`config.mk`:
```
export PLATFORM = asap7
export DESIGN_NAME = edge_detect_array
export DESIGN_NICKNAME = d
export VERILOG_FILES = /design/src/rtl/edge_det_pkg.sv /design/src/rtl/edge_chan.sv /design/src/rtl/edge_detect_array.sv
export SDC_FILE = /design/constraint.sdc
export NUM_CORES = 1
export LEC_CHECK = 0
export BUFFER_PORTS_ARGS = -buffer_cell BUFx2_ASAP7_75t_R
export CAP_MARGIN = 10
export CORE_MARGIN = 1.5
export CORE_UTILIZATION = 52
export CORNER = BC
export DETAILED_ROUTE_END_ITERATION = 6
export PLACE_DENSITY_LB_ADDON = 0.3
export SLEW_MARGIN = 20
export SYNTH_ARGS = -nofsm -noshare
export SYNTH_HDL_FRONTEND = slang
export SYNTH_SLANG_ARGS = --single-unit
export TNS_END_PERCENT = 10
```
`constraint.sdc`:
```
# times in ps, capacitances in fF
create_clock -name clk -period 500 [get_ports clk]
set_input_delay 150 -clock clk [delete_from_list [all_inputs] [get_ports clk]]
set_output_delay 150 -clock clk [all_outputs]
set_load 10 [all_outputs]
```
`src/rtl/edge_det_pkg.sv`:
```
// Shared types and helpers for the multi-channel edge detector.
// Holds the edge-mode encoding and the mode qualification function used by every channel.
package edge_det_pkg;

  localparam int unsigned MODE_W = 2;

  typedef enum logic [MODE_W-1:0] {
    NONE = 2'd0,
    RISE = 2'd1,
    FALL = 2'd2,
    BOTH = 2'd3
  } edge_mode_e;

  // True when a toggle to new_level counts as an event under the given mode.
  function automatic logic edge_qualify(input edge_mode_e mode, input logic new_level);
    logic w_hit;
    w_hit = 1'b0;
    case (mode)
      RISE:    w_hit = new_level;
      FALL:    w_hit = !new_level;
      BOTH:    w_hit = 1'b1;
      default: w_hit = 1'b0;
    endcase
    return w_hit;
  endfunction

endpackage

```
`src/rtl/edge_chan.sv`:
```
// One input channel: synchroniser chain, persistence filter and mode-qualified pulse.
// level and pe update on the same edge; en/mode only gate the pulse, never the level.
module edge_chan
  import edge_det_pkg::*;
#(
  parameter int unsigned SYNC_STAGES = 2,
  parameter int unsigned FILT_CYCLES = 4
) (
  input  logic       clk,
  input  logic       rst,
  input  logic       sig,
  input  edge_mode_e mode,
  input  logic       en,
  output logic       level,
  output logic       pe
);

  localparam int unsigned FCNT_W = $clog2(FILT_CYCLES + 1);
  localparam logic [FCNT_W-1:0] FCNT_LAST = FCNT_W'(FILT_CYCLES - 1);

  logic [SYNC_STAGES-1:0] r_sync;
  logic [FCNT_W-1:0]      r_fcnt;
  logic                   r_level;
  logic                   r_pe;

  logic [FCNT_W-1:0]      w_fcnt_nxt;
  logic                   w_sync;
  logic                   w_differ;
  logic                   w_toggle;
  logic                   w_event;

  always_ff @(posedge clk) begin
    if (rst) begin
      r_sync <= '0;
    end else begin
      r_sync <= {r_sync[SYNC_STAGES-2:0], sig};
    end
  end

  assign w_sync   = r_sync[SYNC_STAGES-1];
  assign w_differ = w_sync ^ r_level;
  // The count accepts on the cycle it would reach FILT_CYCLES, so compare against FILT_CYCLES-1.
  assign w_toggle = w_differ && (r_fcnt == FCNT_LAST);
  assign w_event  = w_toggle && en && edge_qualify(mode, !r_level);

  always_comb begin
    w_fcnt_nxt = '0;
    if (w_differ && !w_toggle) begin
      w_fcnt_nxt = r_fcnt + FCNT_W'(1);
    end
  end

  always_ff @(posedge clk) begin
    if (rst) begin
      r_fcnt  <= '0;
      r_level <= 1'b0;
      r_pe    <= 1'b0;
    end else begin
      r_fcnt  <= w_fcnt_nxt;
      r_level <= r_level ^ w_toggle;
      r_pe    <= w_event;
    end
  end

  assign level = r_level;
  assign pe    = r_pe;

endmodule

```
`src/rtl/edge_detect_array.sv`:
```
// N_CH-channel edge detector: per-channel clean pulses plus sticky flags and a
// saturating aggregate event counter for the downstream control logic.
module edge_detect_array
  import edge_det_pkg::*;
#(
  parameter int unsigned N_CH        = 8,
  parameter int unsigned SYNC_STAGES = 2,
  parameter int unsigned FILT_CYCLES = 4,
  parameter int unsigned CNT_W       = 8
) (
  input  logic             clk,
  input  logic             rst,
  input  logic [N_CH-1:0]  sig,
  input  edge_mode_e       mode,
  input  logic [N_CH-1:0]  en,
  input  logic [N_CH-1:0]  flag_clr,
  input  logic             cnt_clr,
  output logic [N_CH-1:0]  level,
  output logic [N_CH-1:0]  pe,
  output logic [N_CH-1:0]  flag,
  output logic [CNT_W-1:0] evt_cnt
);

  localparam int unsigned POP_W = $clog2(N_CH + 1);
  localparam int unsigned SUM_W = ((CNT_W > POP_W) ? CNT_W : POP_W) + 1;
  localparam logic [SUM_W-1:0] CNT_MAX = {{(SUM_W - CNT_W){1'b0}}, {CNT_W{1'b1}}};

  logic [N_CH-1:0]  w_level;
  logic [N_CH-1:0]  w_pe;
  logic [POP_W-1:0] w_pop;
  logic [SUM_W-1:0] w_base;
  logic [SUM_W-1:0] w_sum;
  logic [CNT_W-1:0] w_cnt_nxt;

  logic [N_CH-1:0]  r_flag;
  logic [CNT_W-1:0] r_cnt;

  for (genvar g = 0; g < N_CH; g++) begin : g_chan
    edge_chan #(
      .SYNC_STAGES (SYNC_STAGES),
      .FILT_CYCLES (FILT_CYCLES)
    ) u_chan (
      .clk   (clk),
      .rst   (rst),
      .sig   (sig[g]),
      .mode  (mode),
      .en    (en[g]),
      .level (w_level[g]),
      .pe    (w_pe[g])
    );
  end

  always_comb begin
    w_pop = '0;
    for (int i = 0; i < N_CH; i++) begin
      w_pop = w_pop + POP_W'(w_pe[i]);
    end
  end

  // A clear in the same cycle as pulses restarts the count from those pulses.
  always_comb begin
    w_base    = cnt_clr ? '0 : SUM_W'(r_cnt);
    w_sum     = w_base + SUM_W'(w_pop);
    w_cnt_nxt = (w_sum > CNT_MAX) ? CNT_MAX[CNT_W-1:0] : w_sum[CNT_W-1:0];
  end

  // Set wins over a simultaneous write-1-to-clear.
  always_ff @(posedge clk) begin
    if (rst) begin
      r_flag <= '0;
      r_cnt  <= '0;
    end else begin
      r_flag <= (r_flag & ~flag_clr) | w_pe;
      r_cnt  <= w_cnt_nxt;
    end
  end

  assign level   = w_level;
  assign pe      = w_pe;
  assign flag    = r_flag;
  assign evt_cnt = r_cnt;

endmodule

```
==> results of run 1 <==
-- synth_stat cells, drive strengths merged, types with 9 or more instances --
cell type and number:
AND2 31, AND3 14, AND4 9, BUF 30, DFFHQN 72, INV 50
NAND2 13, NOR2 29, OA21 19, OA211 22, XOR2 14
-- cells by family after synthesis --
logic type               after synthesis
AO/OA/AOI/OAI                         66
XOR/XNOR                              17
adder cells (fa/ha/maj)                7
buffers and inverters                 80
flip-flops                            72
AND/OR/NAND/NOR                      124
-- sequential cells by signal, summed over array words and instances, names as in the netlist --
register,flops
g_chan.u_chan.r_fcnt,24
g_chan.u_chan.r_sync,16
evt_cnt,8
flag,8
g_chan.u_chan.level,8
g_chan.u_chan.pe,8
-- power by group through the flow --
stage          registers, W  logic [W]  clock network (W)
2_1_floorplan      0.000229  0.0000137                  0
6_report           0.000221  0.0000185           0.000184
5_1_grt            0.000221  0.0000195           0.000193
3_5_place_dp       0.000229  0.0000186                  0
4_1_cts            0.000221  0.0000187           0.000186
3_3_place_gp       0.000229  0.0000185                  0
-- layout make-up --
| type | count | area (um^2) |
|---|---|---|
| Inverter | 50 | 2.33 |
| Fill cell | 470 | 35.4 |
| Multi-Input combinational cell | 214 | 23.6 |
| Clock inverter | 3 | 0.292 |
| Timing Repair Buffer | 70 | 5.31 |
| Tap cell | 70 | 2.04 |
| Sequential cell | 72 | 21.0 |
| Clock buffer | 13 | 1.88 |
-- through the flow --
stage                     hold WS [ps]  TNS, ps
after floorplan                   32.8    -65.0
after global placement            33.0    -11.4
after detailed placement          33.1    -39.3
after CTS                         31.2        0
after global routing              31.9        0
final                             31.0        0
-- final timing paths --
| kind | end | startpoint | depth (start not counted) |
|---|---|---|---|
| worst max-delay path | evt_cnt[4] | cnt_clr | 16 |
| worst max register to register | evt_cnt[4] | evt_cnt[0] | 15 |
| worst min register to register | g_chan[1].u_chan.r_sync[1] | g_chan[1].u_chan.r_sync[0] | 1 |
| worst min-delay path | g_chan[1].u_chan.r_sync[1] | g_chan[1].u_chan.r_sync[0] | 1 |
-- worst register-to-register path, delay by kind of cell (launching register included) --
family,cells,stage delay (ps)
and+or+nand+nor,1,22
buffers and inverters,5,89
adders and majority gates,5,151
DFF,1,45
AOI/OAI and AO/OA,4,75
-- metal layers --
layer  GRT usage, %  part of all wire (%)
M5             1.37                   2.6
M3             11.1                    44
M7                0                     0
M2             15.6                    44
M6                0                     0
M4             3.00                   9.4
-- cell usage in the layout, fill, tap and decap left out, types with 2 or more instances in the layout --
cell,n
DFFHQNx1,72
BUFx2,69
INVx1,47
AND2x2,31
NOR2x1,29
OA211x2,22
OA21x2,19
XOR2x2,14
AND3x1,14
NAND2x1,13
AND4x1,9
BUFx3,9
AO21x1,8
NOR3x1,8
OR2x2,6
AO22x1,6
FAx1,5
OR4x1,4
OAI21x1,4
XNOR2x1,3
AOI21x1,3
OR3x1,3
INVx5,2
INVx4,2
OR3x2,2
MAJx2,2
NAND3x1,2
BUFx24,2
==> results.json, run 1 <==
{
  "status": "completed",
  "cts_setup_buffers": 0,
  "p_per_area_nw_per_um2": 7510,
  "cts_tree": "done",
  "worstPathArrival_ps": 495,
  "max_freq_ghz": 2.17,
  "pwr-share-seq_pct": 52.1,
  "synthAdderAreaFrac_pct": 2.58,
  "ys_types": 37,
  "setup_slack_ps": 38.5,
  "postPlaceCellArea_um2": 54.2,
  "die_h_um": 12.8,
  "cts_made_buffers": 9,
  "critPathLaunchType": "input port",
  "vias": 3099,
  "finalNetCount": 451,
  "cp_num_buf_inv": 6,
  "fin_cells": 492,
  "p_int_w": 0.000328,
  "n_antenna_cell": 0,
  "dr.pass1.iters": 2,
  "power.total_w": 0.000424,
  "period_share_pct": 92.3,
  "post_drt_wl_per_cell_um": 1.69,
  "p_comb_share_pct": 4.4,
  "vias_per_cell": 6.30,
  "final_util_pct": 61.4,
  "drive_gt1_share_pct": 45.0,
  "ant_nets": 0,
  "placed_cells": 476,
  "crit_slowest_cell": "FAx1",
  "p_clk_share_pct": 43.5,
  "place_ws_ps": -10.6,
  "cts-root-buf": "BUFx2",
  "period_needed_ps": 461,
  "grt_pass1_vias": 2812,
  "synth_seq_cells": 72,
  "rows": 35,
  "floorplan.initialDensity_pct": 54.1,
  "io_buffers": 60,
  "ys_top_cells_by_area": "DFFHQNx1 (42%), AND2x2 (5.5%), OA211x2 (5.2%)",
  "yosysWarnings": 1,
  "area_delta_synth_final_pct": 13.4,
  "rrSetupSlack_ps": 111,
  "synth_comb_area_leader": "simple AND/OR/NAND/NOR gates",
  "finalHoldViolations": 0,
  "clk_pin_slew_worst_paths_ps": 29,
  "switching_share_pct": 22.6,
  "yosysTopAreaCellShare_pct": 42.2,
  "die-width_um": 12.8,
  "crit_chain": "BUFx2 > OR2x2 > FAx1 > BUFx3 > FAx1 > INVx1 > FAx1 > INVx1 > FAx1 > BUFx3 > FAx1 > OA21x2 > AO32x1 > BUFx3 > AO21x1 > AOI21x1",
  "route.m4.wl_um": 78,
  "gp_congestion": 0.554,
  "critPathRequiredTime_ps": 534,
  "seq_area_frac_synth_pct": 42.2,
  "fin_skew_ps": 4.50,
  "cts_max_level": 3,
  "overflow": 0,
  "grt_pass1_wl_mm": 1.34,
  "ir_drop_mv": 3.90,
  "final_max_slew_viol_count": 0,
  "cellLeakagePower_nw": 37.2,
  "drtIter0Drc": 30,
  "critPathMaxFanout": 5,
  "synth_area_per_cell_um2": 0.136,
  "cts.sink_count": 72,
  "wirelength_um": 832,
  "design_area_um2": 56.4,
  "yosys.area_share.xor_xnor_pct": 5.57,
  "critPathMaxStageDelay_ps": 47,
  "finalSetupViolCount": 0,
  "grt_usage_pct": 6.30,
  "cts_resized": 0,
  "drv_cap": 0,
  "route.detailed.drc": 0,
  "synthSimpleGateAreaFrac_pct": 23.9,
  "hp-class": "reg -> reg",
  "tightestPinTransition_ps": 94.2,
  "synth_top_cell_by_area": "DFFHQNx1",
  "netSwitchingPower_w": 0.0000957,
  "rsz0062_at_grt": "false",
  "hold_buffers": 0,
  "end_kind": "register",
  "hpwl_um": 647,
  "synth_fp_nets": 400,
  "synth_cells": 366,
  "fp.dieArea_um2": 163,
  "route.m3.wl_um": 366,
  "syn_area_um2": 49.7,
  "cts_buffer_depth": 2,
  "relSlewSlack_pct": 70.6,
  "grt_max_degree": 33,
  "coreArea_um2": 91.9,
  "boundaryPins": 61,
  "timing.critical_path.mode_cell": "FAx1",
  "wl_m2_um": 365,
  "critPathKind": "in -> reg",
  "synth_compound_area_share_pct": 15.3,
  "clkLatencyLatePin_ps": 47,
  "ys.flop_type": "DFFHQNx1",
  "crit_family": "adder cells",
  "synthArstFlopShare_pct": 0
}
(Power assumes the default switching activity.)
==> run 2: changes to the inputs <==
--- a/config.mk
+++ b/config.mk
@@ -8,10 +8,10 @@
 export BUFFER_PORTS_ARGS = -buffer_cell BUFx2_ASAP7_75t_R
 export CAP_MARGIN = 10
 export CORE_MARGIN = 1.5
-export CORE_UTILIZATION = 52
+export CORE_UTILIZATION = 50
 export CORNER = BC
 export DETAILED_ROUTE_END_ITERATION = 6
-export PLACE_DENSITY_LB_ADDON = 0.3
+export PLACE_DENSITY = 0.84
 export SLEW_MARGIN = 20
 export SYNTH_ARGS = -nofsm -noshare
 export SYNTH_HDL_FRONTEND = slang
==> run 2 against run 1 <==
Compared with the run above: critical path depth is 2 lower; first-iteration DRC count rose by 140%; maximum frequency fell by 3.6%; register-to-register slack worse by 20 ps; sequential share of layout area is 0.12 points lower; design area grew 0.34%; critical path type unchanged; largest power group unchanged.
==> results.json, run 2 (same netlist as run 1, synthesis figures left out) <==
{
  "grt_usage_pct": 6.40,
  "p_per_area_nw_per_um2": 7420,
  "cts_setup_buffers": 0,
  "period_share_pct": 95.7,
  "relSlewSlack_pct": 72.9,
  "p_int_w": 0.000318,
  "final_max_slew_viol_count": 0,
  "gp_congestion": 0.557,
  "hold_depth": 1,
  "overflow": 0,
  "cts.sink_count": 72,
  "tightestPinTransition_ps": 86.8,
  "placed_cells": 478,
  "netSwitchingPower_w": 0.000102,
  "hold_buffers": 0,
  "die-width_um": 13.0,
  "grt_pass1_vias": 3042,
  "fin_skew_ps": 4.43,
  "post_drt_wl_per_cell_um": 1.73,
  "finalNetCount": 451,
  "cts_resized": 0,
  "route.m3.wl_um": 408,
  "largest_reg_flops": 24,
  "p_clk_share_pct": 42.9,
  "critPathLaunchType": "input port",
  "wirelength_um": 853,
  "regToRegEndpoint": "evt_cnt[4]",
  "floorplan.initialDensity_pct": 51.5,
  "cp_num_buf_inv": 4,
  "whs_endpoint": "g_chan[5].u_chan.r_sync[1]",
  "grt_max_degree": 31,
  "area_delta_synth_final_pct": 13.8,
  "vias_per_cell": 6.29,
  "crit_chain": "BUFx2 > OR2x2 > FAx1 > FAx1 > INVx1 > FAx1 > INVx1 > FAx1 > FAx1 > OA21x2 > AO32x1 > BUFx3 > AO21x1 > AOI21x1",
  "rows": 36,
  "drv_cap": 0,
  "reg.largest.list": "g_chan.u_chan.r_fcnt x24, g_chan.u_chan.r_sync x16",
  "hp-class": "reg -> reg",
  "rr_startpoint": "evt_cnt[0]",
  "ant_nets": 0,
  "design_area_um2": 56.6,
  "p_comb_share_pct": 4.5,
  "critPathMaxStageDelay_ps": 48,
  "drtIter0Drc": 72,
  "rrSetupSlack_ps": 90,
  "period_needed_ps": 479,
  "setup_slack_ps": 21.3,
  "cellLeakagePower_nw": 37.0,
  "cts_buffer_depth": 2,
  "pwr-share-seq_pct": 52.6,
  "clk_pin_slew_worst_paths_ps": 31,
  "critPathKind": "in -> reg",
  "switching_share_pct": 24.3,
  "critPathMaxFanout": 5,
  "finalSetupViolCount": 0,
  "clkLatencyLatePin_ps": 48,
  "fin_cells": 494,
  "finalHoldViolations": 0,
  "fp.dieArea_um2": 168,
  "ir_drop_mv": 3.58,
  "status": "completed",
  "tns_ps": 0,
  "boundaryPins": 61,
  "cts-root-buf": "BUFx2",
  "wl_m2_um": 340,
  "io_buffers": 60,
  "regMostFlops": "g_chan.u_chan.r_fcnt",
  "coreArea_um2": 96.6,
  "die_h_um": 13.0,
  "crit_slowest_cell": "FAx1",
  "hpwl_um": 668,
  "dr.pass1.iters": 3,
  "grt_pass1_wl_mm": 1.39,
  "cts_made_buffers": 9,
  "cts_max_level": 3,
  "drive_gt1_share_pct": 45.0,
  "end_kind": "register",
  "route.m4.wl_um": 79,
  "n_antenna_cell": 0,
  "fillers": 484,
  "postPlaceCellArea_um2": 54.3,
  "critPathRequiredTime_ps": 534,
  "vias": 3106,
  "mostFrequentLayoutCells": "DFFHQNx1 (72), BUFx2 (69), INVx1 (47)",
  "place_ws_ps": -27.5,
  "layout.cells.most_common": "DFFHQNx1",
  "crit_family": "adder cells",
  "rsz0062_at_grt": "false",
  "min_from": "g_chan[5].u_chan.r_sync[0]",
  "final_util_pct": 58.6,
  "timing.critical_path.mode_cell": "FAx1",
  "max_freq_ghz": 2.09,
  "reg2reg_depth": 13,
  "cts_tree": "done",
  "route.detailed.drc": 0,
  "worstPathArrival_ps": 513
}
## run 2: cell count changes in the layout (fill, tap and decap cells not counted), sizes merged
cell	change
CKINVDC	+1
BUF	-1
## run 2: metal layers
metal  up-vias  part of all wire (%)  GRT usage [%]
M4          38                   9.3           2.67
M6           0                     0              0
M7           -                     0              0
M1        1270                     -              -
M5           0                   2.9           1.93
M3         157                    48           12.3
M2        1641                    40           14.5
## run 2: power groups by stage
stage	clock network, W	registers, W	logic [W]
finish	0.000180	0.000221	0.0000187
global route	0.000189	0.000221	0.0000196
CTS	0.000182	0.000221	0.0000189
detailed placement	0	0.000230	0.0000188
global placement	0	0.000229	0.0000186
floorplan	0	0.000229	0.0000137
## run 2: area by class of cell
class / count / area, um^2 / area share [%]
Clock inverter: 4 / 0.656 / 1.16
Timing Repair Buffer: 70 / 5.31 / 9.38
Tap cell: 72 / 2.10 / 3.71
Clock buffer: 12 / 1.65 / 2.91
Inverter: 50 / 2.33 / 4.12
Sequential cell: 72 / 21.0 / 37.1
Multi-Input combinational cell: 214 / 23.6 / 41.6
## run 2: how the worst max path moves through the flow
stage,startpoint,to,depth (start not counted)
after floorplan,cnt_clr,evt_cnt[3],16
after global placement,cnt_clr,evt_cnt[5],14
after detailed placement,cnt_clr,evt_cnt[4],15
after CTS,cnt_clr,evt_cnt[4],14
after global routing,cnt_clr,evt_cnt[4],14
final,cnt_clr,evt_cnt[4],14
## run 2: stage by stage
| step | total power [W] | hold slack [ps] |
|---|---|---|
| 6_report | 0.000420 | 31.3 |
| 5_1_grt | 0.000430 | 32.4 |
| 4_1_cts | 0.000422 | 31.8 |
| 3_5_place_dp | 0.000248 | 33.1 |
| 3_3_place_gp | 0.000248 | 32.9 |
| 2_1_floorplan | 0.000243 | 32.8 |
==> run 3: changes to the inputs <==
--- a/config.mk
+++ b/config.mk
@@ -7,11 +7,13 @@
 export LEC_CHECK = 0
 export BUFFER_PORTS_ARGS = -buffer_cell BUFx2_ASAP7_75t_R
 export CAP_MARGIN = 10
+export CELL_PAD_IN_SITES_DETAIL_PLACEMENT = 1
+export CELL_PAD_IN_SITES_GLOBAL_PLACEMENT = 1
 export CORE_MARGIN = 1.5
-export CORE_UTILIZATION = 50
+export CORE_UTILIZATION = 41
 export CORNER = BC
 export DETAILED_ROUTE_END_ITERATION = 6
-export PLACE_DENSITY = 0.84
+export PLACE_DENSITY = 0.86
 export SLEW_MARGIN = 20
 export SYNTH_ARGS = -nofsm -noshare
 export SYNTH_HDL_FRONTEND = slang
==> run 3 against run 2 <==
Compared with the run above: hold slack improved by 2.0 ps; register-to-register slack improved by 9 ps; setup slack improved by 4.3 ps; critical path depth rose by 1; die area rose by 17%; via count rose by 2.5%; maximum frequency rose by 0.90%.
==> results.json, run 3 (same netlist as run 1, synthesis figures left out) <==
{
  "status": "completed",
  "critPathKind": "in -> reg",
  "io_buffers": 60,
  "die-width_um": 14.0,
  "tns_ps": 0,
  "worstPathArrival_ps": 508,
  "hp-class": "reg -> reg",
  "final_max_slew_viol_count": 0,
  "placed_cells": 486,
  "post_drt_wl_per_cell_um": 1.92,
  "floorplan.initialDensity_pct": 42.0,
  "overflow": 0,
  "drtIter0Drc": 55,
  "finalHoldViolations": 0,
  "rsz0062_at_grt": "false",
  "largest_reg_flops": 24,
  "final_util_pct": 47.7,
  "coreArea_um2": 118,
  "critPathMaxFanout": 6,
  "cellLeakagePower_nw": 36.9,
  "grt_pass1_wl_mm": 1.55,
  "route.detailed.drc": 0,
  "fp.dieArea_um2": 196,
  "cts_made_buffers": 9,
  "p_per_area_nw_per_um2": 7280,
  "vias_per_cell": 6.34,
  "power.total_w": 0.000411,
  "finalSetupViolCount": 0,
  "die_h_um": 14.0,
  "hpwl_um": 758,
  "mostFrequentLayoutCells": "DFFHQNx1 (72), BUFx2 (62), INVx1 (47)",
  "cts_setup_buffers": 0,
  "boundaryPins": 61,
  "wirelength_um": 965,
  "fin_skew_ps": 3.04,
  "area_delta_synth_final_pct": 13.6,
  "grt_max_degree": 33,
  "tightestPinTransition_ps": 91.4,
  "cts_buffer_depth": 2,
  "period_share_pct": 94.9,
  "fin_cells": 502,
  "hold_depth": 1,
  "dr.pass1.iters": 2,
  "drv_cap": 0,
  "vias": 3185,
  "critPathRequiredTime_ps": 533,
  "critPathLaunchType": "input port",
  "drive_gt1_share_pct": 45.0,
  "finalNetCount": 451,
  "cts_resized": 0,
  "cts_max_level": 3,
  "max_freq_ghz": 2.11,
  "cts-root-buf": "BUFx4",
  "reg.largest.list": "g_chan.u_chan.r_fcnt x24, g_chan.u_chan.r_sync x16",
  "rows": 40,
  "grt_pass1_vias": 3269,
  "hold_buffers": 0,
  "regMostFlops": "g_chan.u_chan.r_fcnt",
  "ir_drop_mv": 3.28,
  "period_needed_ps": 474,
  "cts.sink_count": 72,
  "ant_nets": 0,
  "n_antenna_cell": 0,
  "gp_congestion": 0.566,
  "end_kind": "register",
  "grt_usage_pct": 6.14,
  "cts_tree": "done",
  "clkLatencyLatePin_ps": 47,
  "clk_pin_slew_worst_paths_ps": 17,
  "layout.cells.most_common": "DFFHQNx1",
  "reg2reg_depth": 14,
  "relSlewSlack_pct": 71.4
}
==> run 3: cell count changes in the layout (fill, tap and decap cells not counted), sizes merged <==
| cell | previous run | this run |
|---|---|---|
| BUF | 82 | 83 |
| CKINVDC | 1 | 0 |
==> run 3: per-stage QoR <==
stage	hold slack, ps	setup WS, ps	instance area [um^2]
2_1_floorplan	32.8	-21.2	50.0
3_3_place_gp	33.1	-13.4	54.5
3_5_place_dp	33.3	-22.4	54.5
4_1_cts	33.6	25.1	56.5
5_1_grt	34.2	13.1	56.5
6_report	33.3	25.5	56.5
==> run 3: final timing paths <==
path,from,slack [ps],to
max reg2reg,evt_cnt[0],99,evt_cnt[4]
min,g_chan[7].u_chan.r_sync[0],33,g_chan[7].u_chan.r_sync[1]
min reg2reg,g_chan[7].u_chan.r_sync[0],33,g_chan[7].u_chan.r_sync[1]
max,cnt_clr,26,evt_cnt[4]
==> run 3: power breakdown <==
| group | switching, W | internal [W] |
|---|---|---|
| sequential | 0.00000281 | 0.000219 |
| combinational | 0.00000933 | 0.00000962 |
| clock | 0.0000790 | 0.0000916 |
==> run 3: cell type report <==
class	instances	area, um^2
fillers	773	61.9
multi-input cells	214	23.6
flip-flops and latches	72	21.0
repair buffers	70	5.31
inverters	50	2.33
well taps	80	2.33
clock buffers	13	1.74
clock inverters	3	0.248
==> run 3: critical path, cell delays in order <==
cell     delay (ps)
BUFx2            13
OR2x2            18
FAx1             45
FAx1             48
INVx1            15
FAx1             48
INVx1            14
FAx1             18
BUFx3            21
FAx1             18
OA21x2           19
AO32x1           31
BUFx3            21
AO21x1           18
AOI21x1           8
==> run 3: layer usage <==
layer / routed length, um / track usage [%] / vias up
M2: 386 / 13.1 / 1720
M3: 466 / 12.4 / 154
M1: - / - / 1271
M7: 0 / 0 / -
M5: 39 / 2.29 / 0
M6: 0 / 0 / 0
M4: 74 / 2.15 / 40
